## src/rtl/write_port_arbiter.sv

```systemverilog
// Two-requester round-robin arbiter feeding a one-entry output register.
// Optional ARB_LOCK_EN: a granted requester with lock_i=1 keeps priority.
module write_port_arbiter #(
    parameter int unsigned W = 32
) (
    input  logic         clk,
    input  logic         reset,
    input  logic         req0,
    input  logic [W-1:0] data0,
    output logic         gnt0,
    input  logic         req1,
    input  logic [W-1:0] data1,
    output logic         gnt1,
    input  logic         lock0,
    input  logic         lock1,
    output logic         sel,
    output logic         out_valid,
    output logic [W-1:0] out_data,
    output logic         out_src,
    input  logic         out_ready
);

    typedef enum logic {EMPTY = 1'b0, FULL = 1'b1} state_t;

    state_t       state_q, state_d;
    logic         prio_q, prio_d;
    logic         winner;
    logic         slot_free;
    logic         capture;
    logic         win_lock;

`ifdef ARB_LOCK_EN
    assign win_lock = winner ? lock1 : lock0;
`else
    logic unused_lock;
    assign unused_lock = lock0 | lock1;
    assign win_lock    = 1'b0;
`endif

    // A contested slot goes to prio; otherwise the sole requester wins.
    assign winner    = (req0 & req1) ? prio_q : req1;
    assign slot_free = (state_q == EMPTY) | out_ready;
    // Gated by reset so no grant is issued while the async reset is held.
    assign capture   = slot_free & (req0 | req1) & ~reset;

    always_comb begin
        state_d = state_q;
        prio_d  = prio_q;
        gnt0    = 1'b0;
        gnt1    = 1'b0;
        sel     = prio_q;
        if (capture) begin
            gnt0    = ~winner;
            gnt1    = winner;
            sel     = winner;
            state_d = FULL;
            prio_d  = win_lock ? winner : ~winner;
        end else if (state_q == FULL && out_ready) begin
            state_d = EMPTY;
        end
    end

    always_ff @(posedge clk or posedge reset) begin
        if (reset) begin
            state_q  <= EMPTY;
            prio_q   <= 1'b0;
            out_data <= '0;
            out_src  <= 1'b0;
        end else begin
            state_q <= state_d;
            prio_q  <= prio_d;
            if (capture) begin
                out_data <= sel ? data1 : data0;
                out_src  <= winner;
            end
        end
    end

    assign out_valid = (state_q == FULL);

endmodule

```

## config.mk

```make
export PLATFORM = asap7
export DESIGN_NAME = write_port_arbiter
export DESIGN_NICKNAME = d
export VERILOG_FILES = /design/src/rtl/write_port_arbiter.sv
export SDC_FILE = /design/constraint.sdc
export NUM_CORES = 1
export LEC_CHECK = 0
export ABC_AREA = 1
export BUFFER_PORTS_ARGS = -buffer_cell BUFx3_ASAP7_75t_R
export CAP_MARGIN = 20
export CORE_MARGIN = 1
export CORE_UTILIZATION = 25
export CORNER = TC
export CTS_BUF_LIST = BUFx4_ASAP7_75t_R BUFx8_ASAP7_75t_R
export CTS_CLUSTER_DIAMETER = 40
export CTS_CLUSTER_SIZE = 12
export DETAILED_ROUTE_END_ITERATION = 7
export PLACE_DENSITY = 0.45
export SYNTH_ARGS = -nofsm -noshare
export SYNTH_HDL_FRONTEND = slang
export SYNTH_SLANG_ARGS = --single-unit
```

## constraint.sdc

```tcl
# times in ps, capacitances in fF
create_clock -name clk -period 315 [get_ports clk]
set_input_delay 31.5 -clock clk [delete_from_list [all_inputs] [get_ports clk]]
set_output_delay 31.5 -clock clk [all_outputs]
set_load 1 [all_outputs]
```

# Word-level counts from Yosys, hierarchy flattened
# Cells that the tools add are included.
[word_totals] output_inout_bits=37 rom_bits=0 n_memories=0 mem_bits_rw=0 inputBits=71 latch_bits=0 elab_cells=21 register_bits=35
[classes] n_div=0 n_shift=0 n_eq_ne=0 n_addsub=0 n_lt_le_gt_ge=0 bitwise=8 n_reduce_logical=2 mux=7 multipliers=0
[op_table] cell="$mux W32" n=1
[op_table] cell="$mux W1" n=6
[op_table] cell="$and A1 B1 Y1" n=3
[op_table] cell="$not A1 Y1" n=3
[op_table] cell="$or A1 B1 Y1" n=2
[op_table] cell="$reduce_bool A2 Y1" n=1
[op_table] cell="$logic_and A1 B1 Y1" n=1

# Longest topological paths before layout
# Gate-level depths: netlist of the first run.
[depth] depth_word=6 mapped_depth=7 depth_no_buf=6

# Worst setup path after synthesis of the first run
# Ideal clock, no wire load.
[synth_timing] path_kind="input -> register" from="input reset" to="register out_data[16]" slack_ps=74.7 cell_stages=7 arrival_time_ps=231.5 cell_sequence="INVx2 -> OAI21x1 -> OAI21x1 -> OAI21x1 -> BUFx6f -> OAI21x1 -> NAND2x2"
[synth_between] elab_chain_cells=4
[synth_lines] item="from (decl)" line_no="7" text="input logic reset,"
[synth_lines] item="$not A1 Y1" line_no="44" text="assign capture = slot_free & (req0 | req1) & ~reset;"
[synth_lines] item="$and A1 B1 Y1" line_no="44"
[synth_lines] item="$mux W1" line_no="52" text="if (capture) begin"
[synth_lines] item="named net sel" line_no="16" text="output logic sel,"
[synth_lines] item="$mux W32" line_no="73" text="out_data <= sel ? data1 : data0;"
[synth_lines] item="to (signal assigned)" line_no="73"
[synth_lines] item="to (decl)" line_no="18" text="output logic [W-1:0] out_data,"
# The timed path passes the listed nets, and every way through them passes these cells.
# A chain may end at the register's enable or synchronous reset.

# Worst setup path after layout of the first run
[layout_timing] from="register state_q (netlist: out_valid)" to="output gnt0"
[layout_between] elab_chain_cells=5
[layout_lines] item="from (decl)" line_no="25" text="state_t state_q, state_d;"
[layout_lines] item="from (signal assigned)" line_no="70" text="state_q <= state_d;"
[layout_lines] item="$not A1 Y1" line_no="42" text="assign slot_free = (state_q == EMPTY) | out_ready;"
[layout_lines] item="$or A1 B1 Y1" line_no="42"
[layout_lines] item="$and A1 B1 Y1 (2 in series)" line_no="44"
[layout_lines] item="$mux W1" line_no="52"
[layout_lines] item="to (decl)" line_no="10" text="output logic gnt0,"
# Every way passes these cells.

==> metrics, run 1 <==
outcome completed; total routing usage reported by global routing 0.05259; Worst EP arrival 268 ps; Crit-path slowest cell DFFASRHQNx1; total number of clock tree sinks 35; vias per cell 5.036; I/O pin count 108; Area Overhead vs Synth 48.70%; Starting Density 0.2551; RSZ-0062 raised after global routing false; DR pass1 iterations 2; Vias 2624; class of the worst hold path input pin to flop; Seq cells post-synth 35; Required @ worst endpoint 284 ps; Critical Path Start Type flop; IO Port Bufs 105; total power draw 462.2 µW; Critical path buffers and inverters 3; Final period util 0.9521; Rows 42; Worst Max-Slew Pin Slew 111.7 ps; # setup viols final 0; area of the mapped netlist 33.11 µm²; most common cell after layout, fill and taps aside BUFx3; share of cells above drive strength 1 0.4073; CP Class flop to primary output; most frequent cells in the layout BUFx3 (110), INVx1 (69), NAND2x1 (48); CP Capture Type primary output; internal power 299.4 µW; switching portion of total power 0.3521; gpl congestion 0.5056; TNS Setup 0 ps; Slew Viols, Final 0; largest net degree at the start of global routing 36; number of non-filler instances in the completed layout 521; Placed Instances 479; Seq pwr share 0.335; vias in the first global route 2731; H-tree depth 2; sw power 162.8 µW; CTS buffer count 5; first-pass GRT wire length 1210 µm; core box area 129.8 µm²; syn avg cell area 0.1269 µm²; part of the power in the clock network 0.212; sequential element share of the synthesized area 0.4007; yosys warns 1; relative slew slack 0.6510; CTS clock-pin slew for the worst setup and hold paths 21 ps; Syn Inst Count 261; Pwr Density 9388 mW/mm²; chip width 13.51 µm; die area 182.5 µm²; average wire per standard cell 1.393 µm; Nets 507; Synth cell types 15; Peak supply drop 2.874 mV; n_diodes 0; MaxCap Viol Count 0; postcts setup bufs 0; GRT overflow 0; crit-path leading delay family buffers and inverters; CP peak stage delay 71 ps; Gate power share 0.452; Critical Path Fanout Max 21; Routed Antenna Nets 0; DP HPWL 568.4 µm; Die Y 13.51 µm; crit-path cells NOR2x2, INVx2, NAND2x2, BUFx5, NOR2x1, BUFx3; post-layout min period 299.9 ps; Max Clk Rate 3334 MHz; clock buffer depth 2; residual DRC count 0; Fill cells 693; 1st-iter DRT viols 27; leakage power 0.03357 µW; WL final 726 µm; root buffer cell BUFx4; CTS tree built; Clock Skew 2.778 ps; Worst-Skew Late Latency 55 ps; Fin. Hold Viols 0
[tightest hold or removal path, cell delays in order]
cell and delay [ps]:
BUFx3 13, NOR2x2 9, INVx2 10, NAND2x1 9
[layout make-up]
cell class,instances,area [µm²],share of cell area
repair buffers,147,12.48,0.2535
clock buffers,8,0.9623,0.01954
tie cells,35,1.531,0.03109
flip-flops and latches,35,13.27,0.2695
inverters,72,3.193,0.06485
well taps,84,2.449,0.04975
multi-input cells,140,15.35,0.3118
[cell usage after synthesis]
cell | n | area (µm²)
OAI21x1 | 35 | 4.082
BUFx6f | 4 | 0.5832
BUFx2 | 8 | 0.5832
AO21x1 | 2 | 0.1750
DFFASRHQNx1 | 35 | 13.27
AO21x2 | 1 | 0.1021
INVx1 | 69 | 3.018
NAND2x2 | 18 | 2.624
BUFx3 | 1 | 0.08748
TIEHIx1 | 1 | 0.04374
NAND2x1 | 48 | 4.199
INVx2 | 3 | 0.1750
NOR2x1 | 2 | 0.1750
AOI21x1 | 33 | 3.849
NOR2x2 | 1 | 0.1458
[path summary, 6_finish.rpt]
| check | start | to | slack (ps) | cells after the start |
|---|---|---|---|---|
| min in group asynchronous | reset | out_data[13] | 30 | 4 |
| max reg2reg | out_valid | out_data[4] | 70 | 7 |
| min reg2reg | out_src | out_src | 71 | 2 |
| min | out_ready | out_valid | 2 | 4 |
| max | out_valid | gnt0 | 15 | 6 |
| max in group asynchronous | reset | out_data[28] | 251 | 4 |
[metrics by stage]
step | hold WS (ps) | setup slack [ps] | utilization | cell area [µm²]
detailed placement | 53.39 | 63.00 | 0.3523 | 45.74
floorplan | 36.41 | 74.74 | - | 34.60
global placement | 53.17 | 61.58 | 0.3523 | 45.74
finish | 2.063 | 15.08 | 0.3793 | 49.24
global route | 0.1184 | 1.931 | 0.3793 | 49.24
CTS | 0.02698 | 0.2421 | 0.3789 | 49.19
[power groups by stage]
stage,Combinational (µW),Sequential (µW),Clock [µW]
2_1_floorplan,132,157,0
3_3_place_gp,204,158,0
3_5_place_dp,205,158,0
4_1_cts,213,155,103
5_1_grt,223,156,106
6_report,209,155,98.2
[metal layers]
metal / global-route usage / wire, µm
M7: 0 / 0
M6: 0 / 0
M5: 0.02239 / 48
M4: 0.02981 / 75
M3: 0.09811 / 330
M2: 0.1095 / 272
[sequential cells by signal, indices dropped and copies added (netlist names)]
signal / flops
prio_q: 1
out_data: 32
out_valid: 1
out_src: 1
[logic make-up after synthesis]
kind of cell,share of synthesized area
buffers and inverters,0.1343
AOI/OAI and AO/OA,0.2479
other,0.001321
and+or+nand+nor,0.2158
DFF,0.4007
[repair_timing]
action                                  in CTS  in global routing
endpoints found under the setup margin       1                  1
hold buffers                                34                  0
gates resized for setup                      1                  3
hold endpoints to repair                    33                  0
(Power assumes the default switching activity.)
==> run 2: changes to the inputs <==
- HOLD_SLACK_MARGIN: not set -> 10.0
==> run 2 against run 1 <==
Design area grew 8.3%; combinational power is 7% higher; largest power group unchanged; utilization rose by 3.1 points; die area unchanged; setup slack lost 0.95 ps; sequential share of layout area down 2.1 points; non-clock buffer count increased by 56; sequential cell count did not move.
==> metrics, run 2 (synthesis results as in run 1) <==
outcome completed; worst reg2reg path depth 8 (+1); residual DRC count 0 (unchanged); max reg flops 32 (unchanged); CTS clock-pin slew for the worst setup and hold paths 21 ps (about the same); DR pass1 iterations 2 (unchanged); hold endpoint out_valid; Biggest register out_data; Slew Viols, Final 0 (unchanged); DP HPWL 568.4 µm (unchanged); Pwr Density 8953 mW/mm² (-4.6%); Starting Density 0.2551 (unchanged); RSZ-0062 raised after global routing false; Area Overhead vs Synth 61.03%; die area 182.5 µm² (unchanged); Worst EP arrival 269 ps (about the same); largest net degree at the start of global routing 36 (unchanged); clock buffer depth 2 (unchanged); Vias 2874 (+9.5%); CP Capture Type primary output; 1st-iter DRT viols 35 (+30%); Required @ worst endpoint 284 ps (about the same); core box area 129.8 µm² (unchanged); Nets 563 (+11%); WL M2 278 µm (+2.2%); leakage power 0.03848 µW (+15%); I/O pin count 108 (unchanged); WHS Path Cells 5 (+1); area post-placement 45.74 µm² (unchanged); postcts setup bufs 0 (unchanged); vias in the first global route 2972 (+8.8%); Fin. Hold Viols 0 (unchanged); M3 wire len 344 µm (+4.2%); Routed Antenna Nets 0 (unchanged); CTS tree built; Peak supply drop 2.909 mV (+1.2%); average wire per standard cell 1.288 µm (-7.6%); WL final 743 µm (+2.3%); most common cell after layout, fill and taps aside BUFx3; Rows 42 (unchanged); IO Port Bufs 105 (unchanged); chip width 13.51 µm (unchanged); hold path startpoint out_ready; Clock Skew 2.607 ps (-0.1711 ps); Die Y 13.51 µm (unchanged); CP Class flop to primary output; gpl congestion 0.5056 (unchanged); Critical Path Fanout Max 21 (unchanged); total number of clock tree sinks 35 (unchanged); total routing usage reported by global routing 0.05443 (+0.001832); share of cells above drive strength 1 0.4746 (+0.06732); CTS buffer count 5 (unchanged); H-tree depth 2 (unchanged); flop-to-flop setup slack 54 ps (-16 ps); TNS Setup 0 ps (unchanged); root buffer cell BUFx4; most frequent cells in the layout BUFx3 (110), BUFx2 (90), INVx1 (69), NAND2x1 (48); Worst Max-Slew Pin Slew 111.9 ps (+0.2577 ps); vias per cell 4.981 (-1.1%); # setup viols final 0 (unchanged); R2R Path Start out_valid; Critical Path Start Type flop; post-layout min period 300.9 ps (+0.9526 ps); Final period util 0.9552 (+0.003024); relative slew slack 0.6502 (-0.0008050); first-pass GRT wire length 1265 µm (+4.5%); class of the worst hold path input pin to flop; final core utilization 0.4107 (+0.03145); Worst-Skew Late Latency 55 ps (about the same); reg-to-reg endpoint out_data[4]; MaxCap Viol Count 0 (unchanged); M4 Wirelength 71 µm (-5.3%); final instance area 53.32 µm² (+8.3%); n_diodes 0 (unchanged); Max Clk Rate 3324 MHz (-0.32%); GRT overflow 0 (unchanged)
[run 2: cell types whose count changed in the layout (fill, tap and decap cells not counted), sizes merged]
cell and change:
BUF +56
[run 2: report_power, final]
part	internal, µW	switching, µW	total, µW
clock	55.3	42.7	98.0
combinational	109	115	224
sequential	147	7.99	155
[run 2: worst max-delay path: stages, from the launching register on]
cell and delay, ps:
DFFASRHQNx1 71, NOR2x2 19, INVx2 13, NAND2x2 20, BUFx4f 42, NOR2x1 24
BUFx3 24
[run 2: timing repair]
action	4_1_cts	5_1_grt
gates resized for setup	1	2
endpoints found under the setup margin	1	1
cloned	0	0
hold buffers	90	0
hold endpoints to repair	33	0
[run 2: final cells by class]
| cell class | count | area, µm² |
|---|---|---|
| clock buffer | 8 | 0.9623 |
| fill | 717 | 76.50 |
| inverter | 72 | 3.193 |
| multi-input combinational | 140 | 15.35 |
| sequential | 35 | 13.27 |
| tap | 84 | 2.449 |
| tie | 35 | 1.531 |
| timing repair buffer | 203 | 16.56 |
[run 2: worst max path at each step]
stage                     startpoint            to  slack [ps]
after floorplan                reset  out_data[16]          75
after global placement     out_valid          gnt0          62
after detailed placement   out_valid          gnt0          63
after CTS                  out_valid          gnt0         0.2
after global routing       out_valid          gnt0        0.04
final                      out_valid          gnt0          14
[run 2: routing by layer]
layer | GRT usage | up-vias | part of all wire
M1 | - | 1194 | -
M2 | 0.1107 | 1492 | 0.37
M3 | 0.1058 | 128 | 0.46
M4 | 0.02892 | 60 | 0.096
M5 | 0.02239 | 0 | 0.065
M6 | 0 | 0 | 0
M7 | 0 | - | 0
[run 2: stage by stage]
| step | hold WS [ps] | total power [µW] | setup slack, ps | std cells |
|---|---|---|---|---|
| 2_1_floorplan | 36.41 | 289.5 | 74.74 | 295 |
| 3_3_place_gp | 53.17 | 362.3 | 61.58 | 479 |
| 3_5_place_dp | 53.39 | 362.8 | 63.00 | 479 |
| 4_1_cts | 16.67 | 485.3 | 0.2421 | 577 |
| 5_1_grt | 17.02 | 500.5 | 0.04227 | 577 |
| 6_report | 19.41 | 477.3 | 14.13 | 577 |
==> run 3: changes to the inputs <==
- CAP_MARGIN: 20 -> not set
- CELL_PAD_IN_SITES_DETAIL_PLACEMENT: not set -> 0
- CELL_PAD_IN_SITES_GLOBAL_PLACEMENT: not set -> 1
- PLACE_DENSITY: 0.45 -> 0.57
==> run 3 against run 2 <==
Design area fell by 2.4%; fmax rose by 0.36%; critical path depth stayed put; utilization is 1.0 points lower; total power is 5.3% lower; setup slack better by 1.1 ps; combinational power about the same; via count is 2.4% lower; register-to-register slack improved by 2 ps; clock power decreased by 23%; non-clock buffer count shrank 14.
==> metrics, run 3 (synthesis results as in run 1) <==
outcome completed; I/O pin count 108 (unchanged); Clock Skew 2.915 ps (+0.3084 ps); vias in the first global route 2994 (+0.74%); Fill cells 740 (+3.2%); CP Class flop to primary output; DP HPWL 560.8 µm (-1.3%); Die Y 13.51 µm (unchanged); H-tree depth 2 (unchanged); Rows 42 (unchanged); most common cell after layout, fill and taps aside BUFx3; largest net degree at the start of global routing 39 (+8.3%); Routed Antenna Nets 0 (unchanged); Nets 549 (-2.5%); Max Clk Rate 3336 MHz (+0.36%); crit path to gnt0; crit-path cells NOR2x2, INVx2, NAND2x2, BUFx10, NOR2x1, BUFx3; M3 wire len 335 µm (-2.6%); 1st-iter DRT viols 31 (-11%); Vias 2806 (-2.4%); Required @ worst endpoint 284 ps (about the same); reg-to-reg endpoint out_data[23]; Crit. Startpoint out_valid; Critical Path Fanout Max 38 (+81%); GRT overflow 0 (unchanged); most frequent cells in the layout BUFx3 (109), BUFx2 (77), INVx1 (69), NAND2x1 (48); DR pass1 iterations 4 (+2); WL M2 283 µm (+1.8%); leakage power 0.03720 µW (-3.3%); Worst-Skew Late Latency 54 ps (about the same); postcts setup bufs 0 (unchanged); worst reg2reg path depth 8 (unchanged); Slew Viols, Final 0 (unchanged); vias per cell 5.002 (+0.42%); CP Capture Type primary output; WL final 750 µm (+0.94%); first-pass GRT wire length 1260 µm (-0.40%); CP peak stage delay 71 ps (about the same); gpl congestion 0.5170 (+2.3%); Peak supply drop 2.522 mV (-13%); Critical Path Start Type flop; total routing usage reported by global routing 0.05321 (-0.001215); Final period util 0.9517 (-0.003420); Pwr Density 8693 mW/mm² (-2.9%); root buffer cell BUFx4; R2R Path Start out_valid; IO Port Bufs 105 (unchanged); # setup viols final 0 (unchanged); CTS tree built; post-layout min period 299.8 ps (-1.077 ps); relative slew slack 0.6578 (+0.007646); CTS buffer count 5 (unchanged); clock buffer depth 2 (unchanged); class of the worst hold path input pin to asynchronous set/reset pin; residual DRC count 0 (unchanged); M4 Wirelength 67 µm (-5.6%); total number of clock tree sinks 35 (unchanged); MaxCap Viol Count 0 (unchanged); Starting Density 0.2551 (unchanged); Worst EP arrival 268 ps (about the same); chip width 13.51 µm (unchanged); die area 182.5 µm² (unchanged); Crit-path slowest cell DFFASRHQNx1; TNS Setup 0 ps (unchanged); flop-to-flop setup slack 56 ps (+2 ps); max reg flops 32 (unchanged); RSZ-0062 raised after global routing false; share of cells above drive strength 1 0.4570 (-0.01762); Fin. Hold Viols 0 (unchanged); Biggest register out_data; Area Overhead vs Synth 57.11%; n_diodes 0 (unchanged); Worst Max-Slew Pin Slew 109.5 ps (-2.447 ps); total power draw 452.2 µW (-5.3%); CTS clock-pin slew for the worst setup and hold paths 21 ps (about the same); average wire per standard cell 1.337 µm (+3.8%); core box area 129.8 µm² (unchanged)
## run 3: layout make-up
type | instances | area [µm²] | area share
Timing Repair Buffer | 189 | 15.62 | 0.3002
Multi-Input combinational cell | 140 | 15.35 | 0.2951
Sequential cell | 35 | 13.27 | 0.2550
Inverter | 72 | 3.193 | 0.06138
Tap cell | 84 | 2.449 | 0.04709
Tie cell | 35 | 1.531 | 0.02943
Clock buffer | 6 | 0.6124 | 0.01177
## run 3: how the worst min path moves through the flow
| stage | slack [ps] | end | cells past startpoint |
|---|---|---|---|
| finish | 15 | prio_q | 3 |
| global route | 18 | out_valid | 3 |
| CTS | 17 | out_valid | 3 |
| detailed placement | 54 | out_data[15] | 3 |
| global placement | 53 | out_data[15] | 3 |
| floorplan | 36 | out_data[10] | 2 |
## run 3: repair_timing
item	in CTS	in global routing
setup endpoints to repair	0	2
hold endpoints to repair	33	0
resized for setup	0	3
hold buffers	77	0
## run 3: critical path, delay by kind of cell (launching register included)
family	cells	cell delay, ps
buffers and inverters	3	75
flip-flops	1	71
AND/OR/NAND/NOR	3	59
## run 3: power breakdown
part	total (µW)	internal, µW	switching, µW
sequential	155	147	7.97
clock	75.6	34.4	41.1
combinational	222	107	115
## run 3: metrics by stage
stage / hold WS (ps) / utilization / setup WS, ps / instance area, µm² / std cells
after floorplan: 36.41 / - / 74.74 / 34.60 / 295
after global placement: 53.45 / 0.3521 / 65.78 / 45.71 / 478
after detailed placement: 53.54 / 0.3521 / 63.75 / 45.71 / 478
after CTS: 16.54 / 0.4000 / 4.180 / 51.93 / 561
after global routing: 17.89 / 0.4007 / 2.742 / 52.02 / 561
final: 15.25 / 0.4007 / 15.20 / 52.02 / 561
## run 3: per-layer routing
layer | GRT usage | part of all wire
M2 | 0.1115 | 0.38
M3 | 0.1003 | 0.45
M4 | 0.02385 | 0.089
M5 | 0.02701 | 0.084
M6 | 0 | 0
M7 | 0 | 0
